## config.mk

```make
export PLATFORM = ihp-sg13g2
export DESIGN_NAME = data_memory_be_flat
export DESIGN_NICKNAME = d
export VERILOG_FILES = /design/src/rtl/mips_mem_pkg.sv /design/src/rtl/data_memory_be_if.sv /design/src/rtl/dmem_load_align.sv /design/src/rtl/data_memory_be.sv /design/src/flat_wrapper.sv
export SDC_FILE = /design/constraint.sdc
export NUM_CORES = 2
export LEC_CHECK = 0
export BUFFER_PORTS_ARGS = -buffer_cell sg13g2_buf_2
export CAP_MARGIN = 20
export CORE_MARGIN = 25
export CORE_UTILIZATION = 50
export CTS_CLUSTER_DIAMETER = 40
export DETAILED_ROUTE_END_ITERATION = 6
export PLACE_DENSITY = 0.73
export SLEW_MARGIN = 20
export SYNTH_ARGS = -nofsm -noshare
export SYNTH_HDL_FRONTEND = slang
export SYNTH_HIERARCHICAL = 1
export SYNTH_SLANG_ARGS = --single-unit
```

## constraint.sdc

```tcl
create_clock -name i_clk -period 3.65 [get_ports i_clk]
set_input_delay 0.1825 -clock i_clk [delete_from_list [all_inputs] [get_ports i_clk]]
set_output_delay 0.1825 -clock i_clk [all_outputs]
set_load 0.03 [all_outputs]
```

## src/rtl/mips_mem_pkg.sv

```systemverilog
// Shared definitions for the MIPS32 MEM-stage data memory.
//   size_e  : access size encoding carried on i_size
//   state_e : data memory controller state
//   byte_en / store_lanes / misaligned : store lane and alignment helpers
package mips_mem_pkg;

    typedef enum logic [1:0] {
        SZ_BYTE = 2'b00,
        SZ_HALF = 2'b01,
        SZ_WORD = 2'b10,
        SZ_RSVD = 2'b11   // behaves as a word access
    } size_e;

    typedef enum logic {
        ST_INIT  = 1'b0,
        ST_READY = 1'b1
    } state_e;

    // Byte-lane write enables for a store of the given size at the given lane.
    function automatic logic [3:0] byte_en(size_e sz, logic [1:0] lane);
        case (sz)
            SZ_BYTE: return 4'b0001 << lane;
            SZ_HALF: return lane[1] ? 4'b1100 : 4'b0011;
            default: return 4'b1111;
        endcase
    endfunction

    // Right-justified store data replicated across lanes so that the
    // enabled lanes always see the right bytes.
    function automatic logic [3:0][7:0] store_lanes(size_e sz, logic [31:0] d);
        case (sz)
            SZ_BYTE: return {4{d[7:0]}};
            SZ_HALF: return {2{d[15:0]}};
            default: return d;
        endcase
    endfunction

    function automatic logic misaligned(size_e sz, logic [1:0] lane);
        case (sz)
            SZ_BYTE: return 1'b0;
            SZ_HALF: return lane[0];
            default: return |lane;
        endcase
    endfunction

endpackage

```

## src/rtl/data_memory_be_if.sv

```systemverilog
// Request/response bus of the byte-enabled data memory.
//   master : pipeline side, drives i_* and samples o_*
//   slave  : memory side
interface data_memory_be_if;
    logic        i_req;
    logic        i_we;
    logic [31:0] i_addr;
    logic [31:0] i_data;
    logic [1:0]  i_size;
    logic        i_unsigned;
    logic [31:0] o_data;
    logic        o_valid;
    logic        o_busy;
    logic        o_misalign;
    logic        o_range_err;

    modport master (
        output i_req, i_we, i_addr, i_data, i_size, i_unsigned,
        input  o_data, o_valid, o_busy, o_misalign, o_range_err
    );
    modport slave (
        input  i_req, i_we, i_addr, i_data, i_size, i_unsigned,
        output o_data, o_valid, o_busy, o_misalign, o_range_err
    );
endinterface

```

## src/rtl/dmem_load_align.sv

```systemverilog
// Combinational load aligner: picks the addressed byte/half out of a
// 32-bit little-endian word and sign- or zero-extends it.
//   i_word     : raw memory word
//   i_lane     : byte address [1:0]
//   i_size     : access size (reserved encoding behaves as word)
//   i_unsigned : 1 = zero-extend, 0 = sign-extend (ignored for words)
//   o_data     : extended result
module dmem_load_align
    import mips_mem_pkg::*;
(
    input  logic [31:0] i_word,
    input  logic [1:0]  i_lane,
    input  logic [1:0]  i_size,
    input  logic        i_unsigned,
    output logic [31:0] o_data
);
    logic [31:0] shifted;
    logic [15:0] half_v;

    always_comb begin
        shifted = i_word >> {i_lane, 3'b000};
        half_v  = i_lane[1] ? i_word[31:16] : i_word[15:0];
        case (size_e'(i_size))
            SZ_BYTE: o_data = {{24{~i_unsigned & shifted[7]}}, shifted[7:0]};
            SZ_HALF: o_data = {{16{~i_unsigned & half_v[15]}}, half_v};
            default: o_data = i_word;
        endcase
    end
endmodule

```

## src/rtl/data_memory_be.sv

```systemverilog
// Byte-enabled MIPS32 data memory with registered, one-cycle-latency reads,
// misalignment / range flagging and a post-reset clear walk.
//   i_clk, i_rst_n : clock, synchronous active-low reset
//   bus            : request (i_*) and response (o_*) signals
// Pipeline: the request is accepted and the RAM read at edge N (stage 1),
// the aligned response is registered at edge N+1.
module data_memory_be
    import mips_mem_pkg::*;
#(
    parameter int DEPTH      = 128,
    parameter int INIT_CLEAR = 1
) (
    input  logic             i_clk,
    input  logic             i_rst_n,
    data_memory_be_if.slave  bus
);
    localparam int AW = $clog2(DEPTH);

    state_e         state_q, state_d;
    logic [AW-1:0]  cnt_q, cnt_d;

    logic [3:0][7:0] mem [DEPTH];
    logic [31:0]     rd_word_q;

    size_e          req_size;
    logic [AW-1:0]  req_idx;
    logic           req_mis, req_rng, busy, accept;

    logic           wr_en;
    logic [3:0]     wr_be;
    logic [AW-1:0]  wr_idx;
    logic [3:0][7:0] wr_data;

    // vld_pipe_q[0] = stage 1 (read issued), [1] = response visible
    logic [1:0]     vld_pipe_q, vld_pipe_d;
    logic           s1_zero_q, s1_zero_d, s1_mis_q, s1_mis_d, s1_rng_q, s1_rng_d;
    logic [1:0]     s1_lane_q, s1_lane_d, s1_size_q, s1_size_d;
    logic           s1_uns_q, s1_uns_d;
    logic [31:0]    ld_data, o_data_q, o_data_d;
    logic           o_mis_q, o_mis_d, o_rng_q, o_rng_d;

    assign req_size = size_e'(bus.i_size);
    assign req_idx  = bus.i_addr[AW+1:2];
    assign req_rng  = |bus.i_addr[31:AW+2];
    assign req_mis  = misaligned(req_size, bus.i_addr[1:0]);
    // Reset is synchronous, so busy must also see the raw reset input.
    assign busy     = !i_rst_n || (state_q == ST_INIT);
    assign accept   = bus.i_req && !busy;

    // Single RAM write port shared by the clear walk and stores.
    always_comb begin
        wr_en   = 1'b0;
        wr_be   = 4'h0;
        wr_idx  = req_idx;
        wr_data = store_lanes(req_size, bus.i_data);
        if (i_rst_n) begin
            if (state_q == ST_INIT) begin
                wr_en   = 1'b1;
                wr_be   = 4'hF;
                wr_idx  = cnt_q;
                wr_data = '0;
            end else if (accept && bus.i_we && !req_mis && !req_rng) begin
                wr_en = 1'b1;
                wr_be = byte_en(req_size, bus.i_addr[1:0]);
            end
        end
    end

    // Storage is not reset; read is synchronous so the array maps to RAM.
    always_ff @(posedge i_clk) begin
        for (int l = 0; l < 4; l++)
            if (wr_en && wr_be[l]) mem[wr_idx][l] <= wr_data[l];
        if (accept) rd_word_q <= mem[req_idx];
    end

    always_comb begin
        state_d = state_q;
        cnt_d   = cnt_q;
        if (state_q == ST_INIT) begin
            cnt_d = cnt_q + 1'b1;
            if (cnt_q == AW'(DEPTH - 1)) state_d = ST_READY;
        end
    end

    dmem_load_align u_align (
        .i_word     (rd_word_q),
        .i_lane     (s1_lane_q),
        .i_size     (s1_size_q),
        .i_unsigned (s1_uns_q),
        .o_data     (ld_data)
    );

    always_comb begin
        vld_pipe_d = {vld_pipe_q[0], accept};
        s1_zero_d  = s1_zero_q;
        s1_mis_d   = s1_mis_q;
        s1_rng_d   = s1_rng_q;
        s1_lane_d  = s1_lane_q;
        s1_size_d  = s1_size_q;
        s1_uns_d   = s1_uns_q;
        if (accept) begin
            s1_zero_d = bus.i_we || req_mis || req_rng;
            s1_mis_d  = req_mis;
            s1_rng_d  = req_rng;
            s1_lane_d = bus.i_addr[1:0];
            s1_size_d = bus.i_size;
            s1_uns_d  = bus.i_unsigned;
        end
        o_data_d = o_data_q;
        if (vld_pipe_q[0]) o_data_d = s1_zero_q ? 32'h0 : ld_data;
        o_mis_d = vld_pipe_q[0] && s1_mis_q;
        o_rng_d = vld_pipe_q[0] && s1_rng_q;
    end

    always_ff @(posedge i_clk) begin
        if (!i_rst_n) begin
            state_q    <= (INIT_CLEAR != 0) ? ST_INIT : ST_READY;
            cnt_q      <= '0;
            vld_pipe_q <= '0;
            s1_zero_q  <= 1'b1;
            s1_mis_q   <= 1'b0;
            s1_rng_q   <= 1'b0;
            s1_lane_q  <= '0;
            s1_size_q  <= '0;
            s1_uns_q   <= 1'b0;
            o_data_q   <= '0;
            o_mis_q    <= 1'b0;
            o_rng_q    <= 1'b0;
        end else begin
            state_q    <= state_d;
            cnt_q      <= cnt_d;
            vld_pipe_q <= vld_pipe_d;
            s1_zero_q  <= s1_zero_d;
            s1_mis_q   <= s1_mis_d;
            s1_rng_q   <= s1_rng_d;
            s1_lane_q  <= s1_lane_d;
            s1_size_q  <= s1_size_d;
            s1_uns_q   <= s1_uns_d;
            o_data_q   <= o_data_d;
            o_mis_q    <= o_mis_d;
            o_rng_q    <= o_rng_d;
        end
    end

    assign bus.o_data      = o_data_q;
    assign bus.o_valid     = vld_pipe_q[1];
    assign bus.o_busy      = busy;
    assign bus.o_misalign  = o_mis_q;
    assign bus.o_range_err = o_rng_q;
endmodule

```

## src/flat_wrapper.sv

```systemverilog
// flat-port wrapper written by rule: the top's interface ports become plain ports
module data_memory_be_flat import mips_mem_pkg::*;
#(
    parameter int DEPTH      = 128,
    parameter int INIT_CLEAR = 1
)
  (i_clk, i_rst_n, bus_i_req, bus_i_we, bus_i_addr, bus_i_data, bus_i_size, bus_i_unsigned, bus_o_data, bus_o_valid, bus_o_busy, bus_o_misalign, bus_o_range_err);
  data_memory_be_if bus_i ();
  input  logic i_clk;
  input  logic i_rst_n;
  input wire logic [$bits(bus_i.i_req)-1:0] bus_i_req;
  input wire logic [$bits(bus_i.i_we)-1:0] bus_i_we;
  input wire logic [$bits(bus_i.i_addr)-1:0] bus_i_addr;
  input wire logic [$bits(bus_i.i_data)-1:0] bus_i_data;
  input wire logic [$bits(bus_i.i_size)-1:0] bus_i_size;
  input wire logic [$bits(bus_i.i_unsigned)-1:0] bus_i_unsigned;
  output wire logic [$bits(bus_i.o_data)-1:0] bus_o_data;
  output wire logic [$bits(bus_i.o_valid)-1:0] bus_o_valid;
  output wire logic [$bits(bus_i.o_busy)-1:0] bus_o_busy;
  output wire logic [$bits(bus_i.o_misalign)-1:0] bus_o_misalign;
  output wire logic [$bits(bus_i.o_range_err)-1:0] bus_o_range_err;
  assign bus_i.i_req = bus_i_req;
  assign bus_i.i_we = bus_i_we;
  assign bus_i.i_addr = bus_i_addr;
  assign bus_i.i_data = bus_i_data;
  assign bus_i.i_size = bus_i_size;
  assign bus_i.i_unsigned = bus_i_unsigned;
  assign bus_o_data = bus_i.o_data;
  assign bus_o_valid = bus_i.o_valid;
  assign bus_o_busy = bus_i.o_busy;
  assign bus_o_misalign = bus_i.o_misalign;
  assign bus_o_range_err = bus_i.o_range_err;
  data_memory_be #(.DEPTH(DEPTH), .INIT_CLEAR(INIT_CLEAR)) u_core (.i_clk(i_clk), .i_rst_n(i_rst_n), .bus(bus_i));
endmodule
```

# After elaboration in Yosys (flattened, before gate mapping)

Memory sizes are Yosys's and may differ from the RTL's. A register that Yosys moved wholly into a read port is not among the register bits.
Index checks and enable logic that the tools add are counted.

Memories kept: 1
Input port bits: 71
Flip-flop bits (word level): 52
Output and inout port bits: 36
Memory bits (writable): 4096

Memory list:

| name       | depth | bits a word | rd ports | clocked after memory_dff | write ports | RTL line             | source |
|---|---|---|---|---|---|---|---|
| u_core.mem | 128   | 32          | 1        | 1                        | 1           | data_memory_be.sv:22 | `logic [3:0][7:0] mem [DEPTH];` |

$add $sub $neg: 1
Shift-type cells: 2
Reductions and logical operators: 21
Bitwise gates (word level): 4
Equality and inequality tests: 3
Multiplexer cells: 27

Operators with widths:

| operator                                                               | count |
|---|---|
| 32-bit one-hot mux with 2 select lines                                 | 2 |
| 32-bit two-way mux                                                     | 3 |
| 32-bit by 5-bit >> shifter with 8-bit output                           | 1 |
| 23-bit OR reduction                                                    | 1 |
| 16-bit two-way mux                                                     | 1 |
| 4-bit two-way mux                                                      | 4 |
| 7-bit two-way mux                                                      | 2 |
| 1-bit two-way mux                                                      | 13 |
| 1-bit logical AND                                                      | 10 |
| 4-bit one-hot mux with 2 select lines                                  | 1 |
| 7-bit by 1-bit adder with 7-bit output (second input constant)         | 1 |
| 7-bit equality test (second input constant)                            | 1 |
| 2-bit by 1-bit equality test with 1-bit output (second input constant) | 2 |
| 1-bit logical NOT                                                      | 4 |
| 2-bit logical NOT                                                      | 2 |
| 1-bit by 2-bit << shifter with 4-bit output (first input constant)     | 1 |
| 1-bit logical OR                                                       | 3 |
| 1-bit bitwise AND                                                      | 2 |
| 1-bit NOT                                                              | 2 |
| 1-bit one-hot mux with 2 select lines                                  | 1 |
| 2-bit OR reduction                                                     | 1 |

# Depth between registers and ports, before layout

Depth in word-level cells: 13
Gate-level depth with buffers: 14

# By module

The synthesis kept the hierarchy.

By module, submodules not included:

| module          | instances | area each (sq um) | cells an instance |
|---|---|---|---|
| data_memory_be  | 1         | 361741.7          | 13284 |
| dmem_load_align | 1         | 1235.0            | 124 |

# Worst setup path after synthesis

OpenSTA, ideal clock, no wires.

Path type: input port to flip-flop
Start: input bus_i_addr[15]
End: memory u_core/mem[120][19] (netlist name)
Stages on the path: 12
Path slack: 2.071 ns
Buffers on the path: 5
Data arrival time: 1.461 ns
Path through: nor4_2 -> nand4_1 -> nor2_2 -> nand4_1 -> buf_4 -> o21ai_1 -> buf_8 -> buf_16 -> buf_16 -> nand3_1 -> buf_4 -> mux2_1

Longest elaborated chain between the ends: 9
Elaborated cells between the ends (all ways): 12
Classes of those cells: 8 x mux; 4 x reduce/logical

RTL lines:

| element                                                       | RTL line             | source |
|---|---|---|
| from (decl)                                                   | flat_wrapper.sv:13   | `input wire logic [$bits(bus_i.i_addr)-1:0] bus_i_addr;` |
| 23-bit OR reduction *                                         | data_memory_be.sv:44 | `assign req_rng = \|bus.i_addr[31:AW+2];` |
| 1-bit logical NOT *                                           | data_memory_be.sv:62 | `end else if (accept && bus.i_we && !req_mis && !req_rng) begin` |
| 1-bit logical AND *                                           | data_memory_be.sv:62 |  |
| 1-bit two-way mux / 4-bit two-way mux (equally long branches) | data_memory_be.sv:62 |  |
| 1-bit two-way mux / 4-bit two-way mux (equally long branches) | data_memory_be.sv:57 | `if (state_q == ST_INIT) begin` |
| 1-bit two-way mux / 4-bit two-way mux (equally long branches) | data_memory_be.sv:56 | `if (i_rst_n) begin` |
| 1-bit logical AND *                                           | data_memory_be.sv:72 | `if (wr_en && wr_be[l]) mem[wr_idx][l] <= wr_data[l];` |
| 1-bit two-way mux *                                           | data_memory_be.sv:72 |  |
| 1-bit two-way mux (implied by the code) *                     | data_memory_be.sv:72 |  |
| to (decl)                                                     | data_memory_be.sv:22 |  |

Every way passes the cells marked *; elsewhere a longest branch is shown, timed or not.

# Worst setup path in the final report

Start: input bus_i_addr[17]
End: memory u_core/mem[27][31] (netlist name)

The elaborated chain is that of the path after synthesis.

==> run metrics <==
status=finished, violations left; failing checks=max-fanout violations, negative setup slack; post-synth design cell area=around 360000 sq um; first-pass GRT wire length=roughly 1200 mm; fin. max-slew vios=0; syn_area_per_cell=around 27 sq um; FF+latch count, synth=between 4000 and 5000; TritonCTS clock tree=done; static leakage=about 21000 nW; GPL Wtd Cong=0.535; DRT iter0 DRCs=8896; worst skew pair latency=roughly 0.6 ns; yosys warns=5; Final WS setup=-0.146 ns; vias in the first global route=approximately 130k; CTS Buf Count=around 980; element type at the critical path end=flop; Final Core Density=61.1%; Sw Pwr=0.0224 W; sequential share of power=roughly half; num ports=~110; Worst Hold Class=input pin to flop; Die X=around 900 um; row cnt=225; Total Power=about 0.14 W; Post-route DRC=0; worst-path cell chain=dlygate4sd3_1 > buf_2 > nor4_1 > dlygate4sd3_1 > nand2_1 > dlygate4sd3_1 > nor2_2 > nand4_1 > o21ai_1 > buf_8 > buf_2 > buf_1 > buf_1 > nand3_1 > mux2_1; Pre-Repair DR Iteration Count=5; number of clock sinks=4180; clock skew=just under 0.04 ns; Sw Ratio=between 10% and 20%; clock period minus final worst setup slack=3.80 ns; Syn Inst Count=about 13000; root buf cell=buf_16; GR Overflow Total=0; hpwl dp=slightly above 600 mm; worst path arrival time=about 4.3 ns; combinational power share=between 4 and 5%; Clk network pwr share=between 40% and 50%; max-fanout violation count=6; DR vias=124000; initial antenna violation count=21; critical path required time=4.10 ns; CP peak stage delay=between 0.5 and 0.6 ns; period utilization=104%; Fin. Hold Viols=0; drt wl/cell=between 40 and 50 um; count of different cell masters after synthesis=41; clk slew on worst S/H paths=0.02 ns; WL final=832 mm; Peak Freq=about 0.26 GHz; drt via density=about 6.3; CTS H-tree depth=7; initial core utilization=around half; relative max-transition margin=between 50 and 60%; Layout fillers=32300; port bufs=about 110; most used cell, CP=dlygate4sd3_1; Slowest-stage cell, CP=nand3_1; post-synthesis sequential area ratio=between 50% and 60%; Die Y-Extent=902 um; Core Box Area=around 720000 sq um; Final Setup Violations=448; Pwr per Cell Area=slightly above 300 nW/um^2; DIE AREA=about 800000 sq um; GRT Total Usage=between 10% and 20%; Final Instance Area=443000 sq um; dpl ws=-0.0135 ns; Max VDD drop=approximately 12 mV; area grow syn2layout=22.0%; Max-Cap Viols=0; fraction of layout cells with a size suffix above 1=9.90%; Post-DP Area=388000 sq um; Cell Int Power=~0.11 W; CP Class=input pin to flop; Detail Route Antenna Nets=0; Worst-Margin Slew=between 1 and 1.5 ns; Longest Clk Path Bufs=5; Final #Nets=19000; well tap count=0; worst-path maximum fanout=8; CP startpoint kind=input pin; largest net degree at the start of global routing=17
[logic make-up (layout without fill, tap and decap cells)]
kind of cell | Yosys count | count (layout) | share of synthesized area, %
muxes | 5268 | 5268 | 32.0
xor gates and xnor gates | 6 | 6 | 0.0240
DFF | 4180 | 4180 | 56.4
and+or+nand+nor | 1493 | 1493 | 3.59
AOI/OAI and AO/OA | 761 | 761 | 2.17
buffers and inverters | 1699 | 3634 | 5.83
other | 1 | 4187 | 0.00200
[sequential cells by signal, summed over array words and instances (netlist names), 2 cells and up]
register / count
u_core/s1_lane_q: 2
u_core/s1_size_q: 2
u_core/rd_word_q: 32
u_core/bus.o_data: 32
u_core/vld_pipe_q: 2
u_core/cnt_q: 7
u_core/mem: 4096
[layout make-up]
class / count / area (sq um) / area share, %
tie: 4180 / 30300 / 6.85
multi-input combinational: 7528 / 137000 / 31.0
antenna: 7 / 38.1 / 0.00860
timing repair buffer: 2025 / 17000 / 3.84
clock buffer: 1177 / 50500 / 11.4
clock inverter: 404 / 2950 / 0.667
sequential: 4180 / 205000 / 46.2
inverter: 28 / 167 / 0.0377
[worst paths after layout]
kind | startpoint | endpoint | depth (start not counted) | slack (ns)
worst max-delay path | bus_i_addr[17] | u_core/mem[27][31] | 15 | -0.15
worst min-delay path | bus_i_data[15] | u_core/mem[106][15] | 5 | 0.21
worst max register to register | u_core/state_q | u_core/mem[101][4] | 8 | 0.28
worst min register to register | u_core/mem[125][27] | u_core/mem[125][27] | 1 | 0.31
[layer usage]
| layer | vias to the layer above | wire length (um) | track usage, % |
|---|---|---|---|
| Metal1 | 61200 | - | - |
| Metal2 | 58600 | 402000 | 28.7 |
| Metal3 | 3584 | 383000 | 21.5 |
| Metal4 | 222 | 40700 | 1.00 |
| Metal5 | - | 6320 | 0.294 |
[through the flow]
step                setup TNS, ns  cells  hold WS [ns]
floorplan                       0  17600         0.255
global placement                0  17900         0.297
detailed placement        -0.0610  17900         0.308
CTS                             0  19500        0.0138
global route              -0.0179  19500       0.00101
finish                     -21.81  19500         0.207
[layout by cell type, fill, tap and decap left out, types with 181 or more instances in the layout]
| cell | instances |
|---|---|
| nand3_1 | 601 |
| nand2_1 | 227 |
| buf_2 | 337 |
| buf_8 | 181 |
| buf_1 | 1521 |
| dfrbpq_1 | 4180 |
| mux4_1 | 1025 |
| nand2b_1 | 262 |
| buf_16 | 1045 |
| mux2_1 | 4242 |
| nor2_1 | 188 |
| o21ai_1 | 328 |
| tiehi | 4180 |
[what timing repair did]
item	4_1_cts	5_1_grt
gates resized for setup	0	2
hold endpoints to repair	88	0
setup buffers	0	43
hold buffers	22	0
endpoints found under the setup margin	0	318
[worst max-delay path, delay by kind of cell]
kind                   cells  cell delay, ns
AOI/OAI and AO/OA          1            0.39
muxes                      1            0.26
buffers and inverters      8            1.93
and+or+nand+nor            5            1.45
[Yosys cell counts]
library cell,count,area (sq um)
buf_1,461,3350
or4_1,3,43.5
inv_2,5,36.3
nor4_1,11,120
nand3b_1,4,50.8
nor4_2,3,65.3
o21ai_1,328,2980
xor2_1,2,29.0
nand2_2,1,10.9
buf_2,335,3040
a21oi_1,120,1090
nor2_1,190,1380
mux2_2,1,20.0
and2_1,45,408
nand2_1,227,1650
dfrbpq_1,4180,205000
tiehi,1,7.26
a21o_1,37,470
nor3_2,4,65.3
or2_1,16,145
nand3_1,601,5450
xnor2_1,4,58.1
buf_4,772,11200
a22oi_1,177,1920
nand4_1,41,446
buf_16,44,2000
inv_4,1,10.9
and4_1,1,14.5
or3_1,5,63.5
nand2b_1,262,2380
nor3_1,37,336
a21oi_2,2,29.0
nor2b_2,2,25.4
mux4_1,1025,39100
inv_1,22,120
and3_1,2,25.4
nor2b_1,32,290
mux2_1,4242,77000
a221oi_1,97,1410
nor2_2,6,65.3
buf_8,59,1390
[power groups by stage]
stage                     Sequential (W)  Clock, W  Combinational (W)
after CTS                         0.0656    0.0629            0.00637
after floorplan                   0.0658         0            0.00467
final                             0.0656    0.0630            0.00653
after global routing              0.0658    0.0649            0.00693
after global placement            0.0661         0            0.00625
after detailed placement          0.0661         0            0.00630
Note: power is estimated with default switching activity, not from simulation.
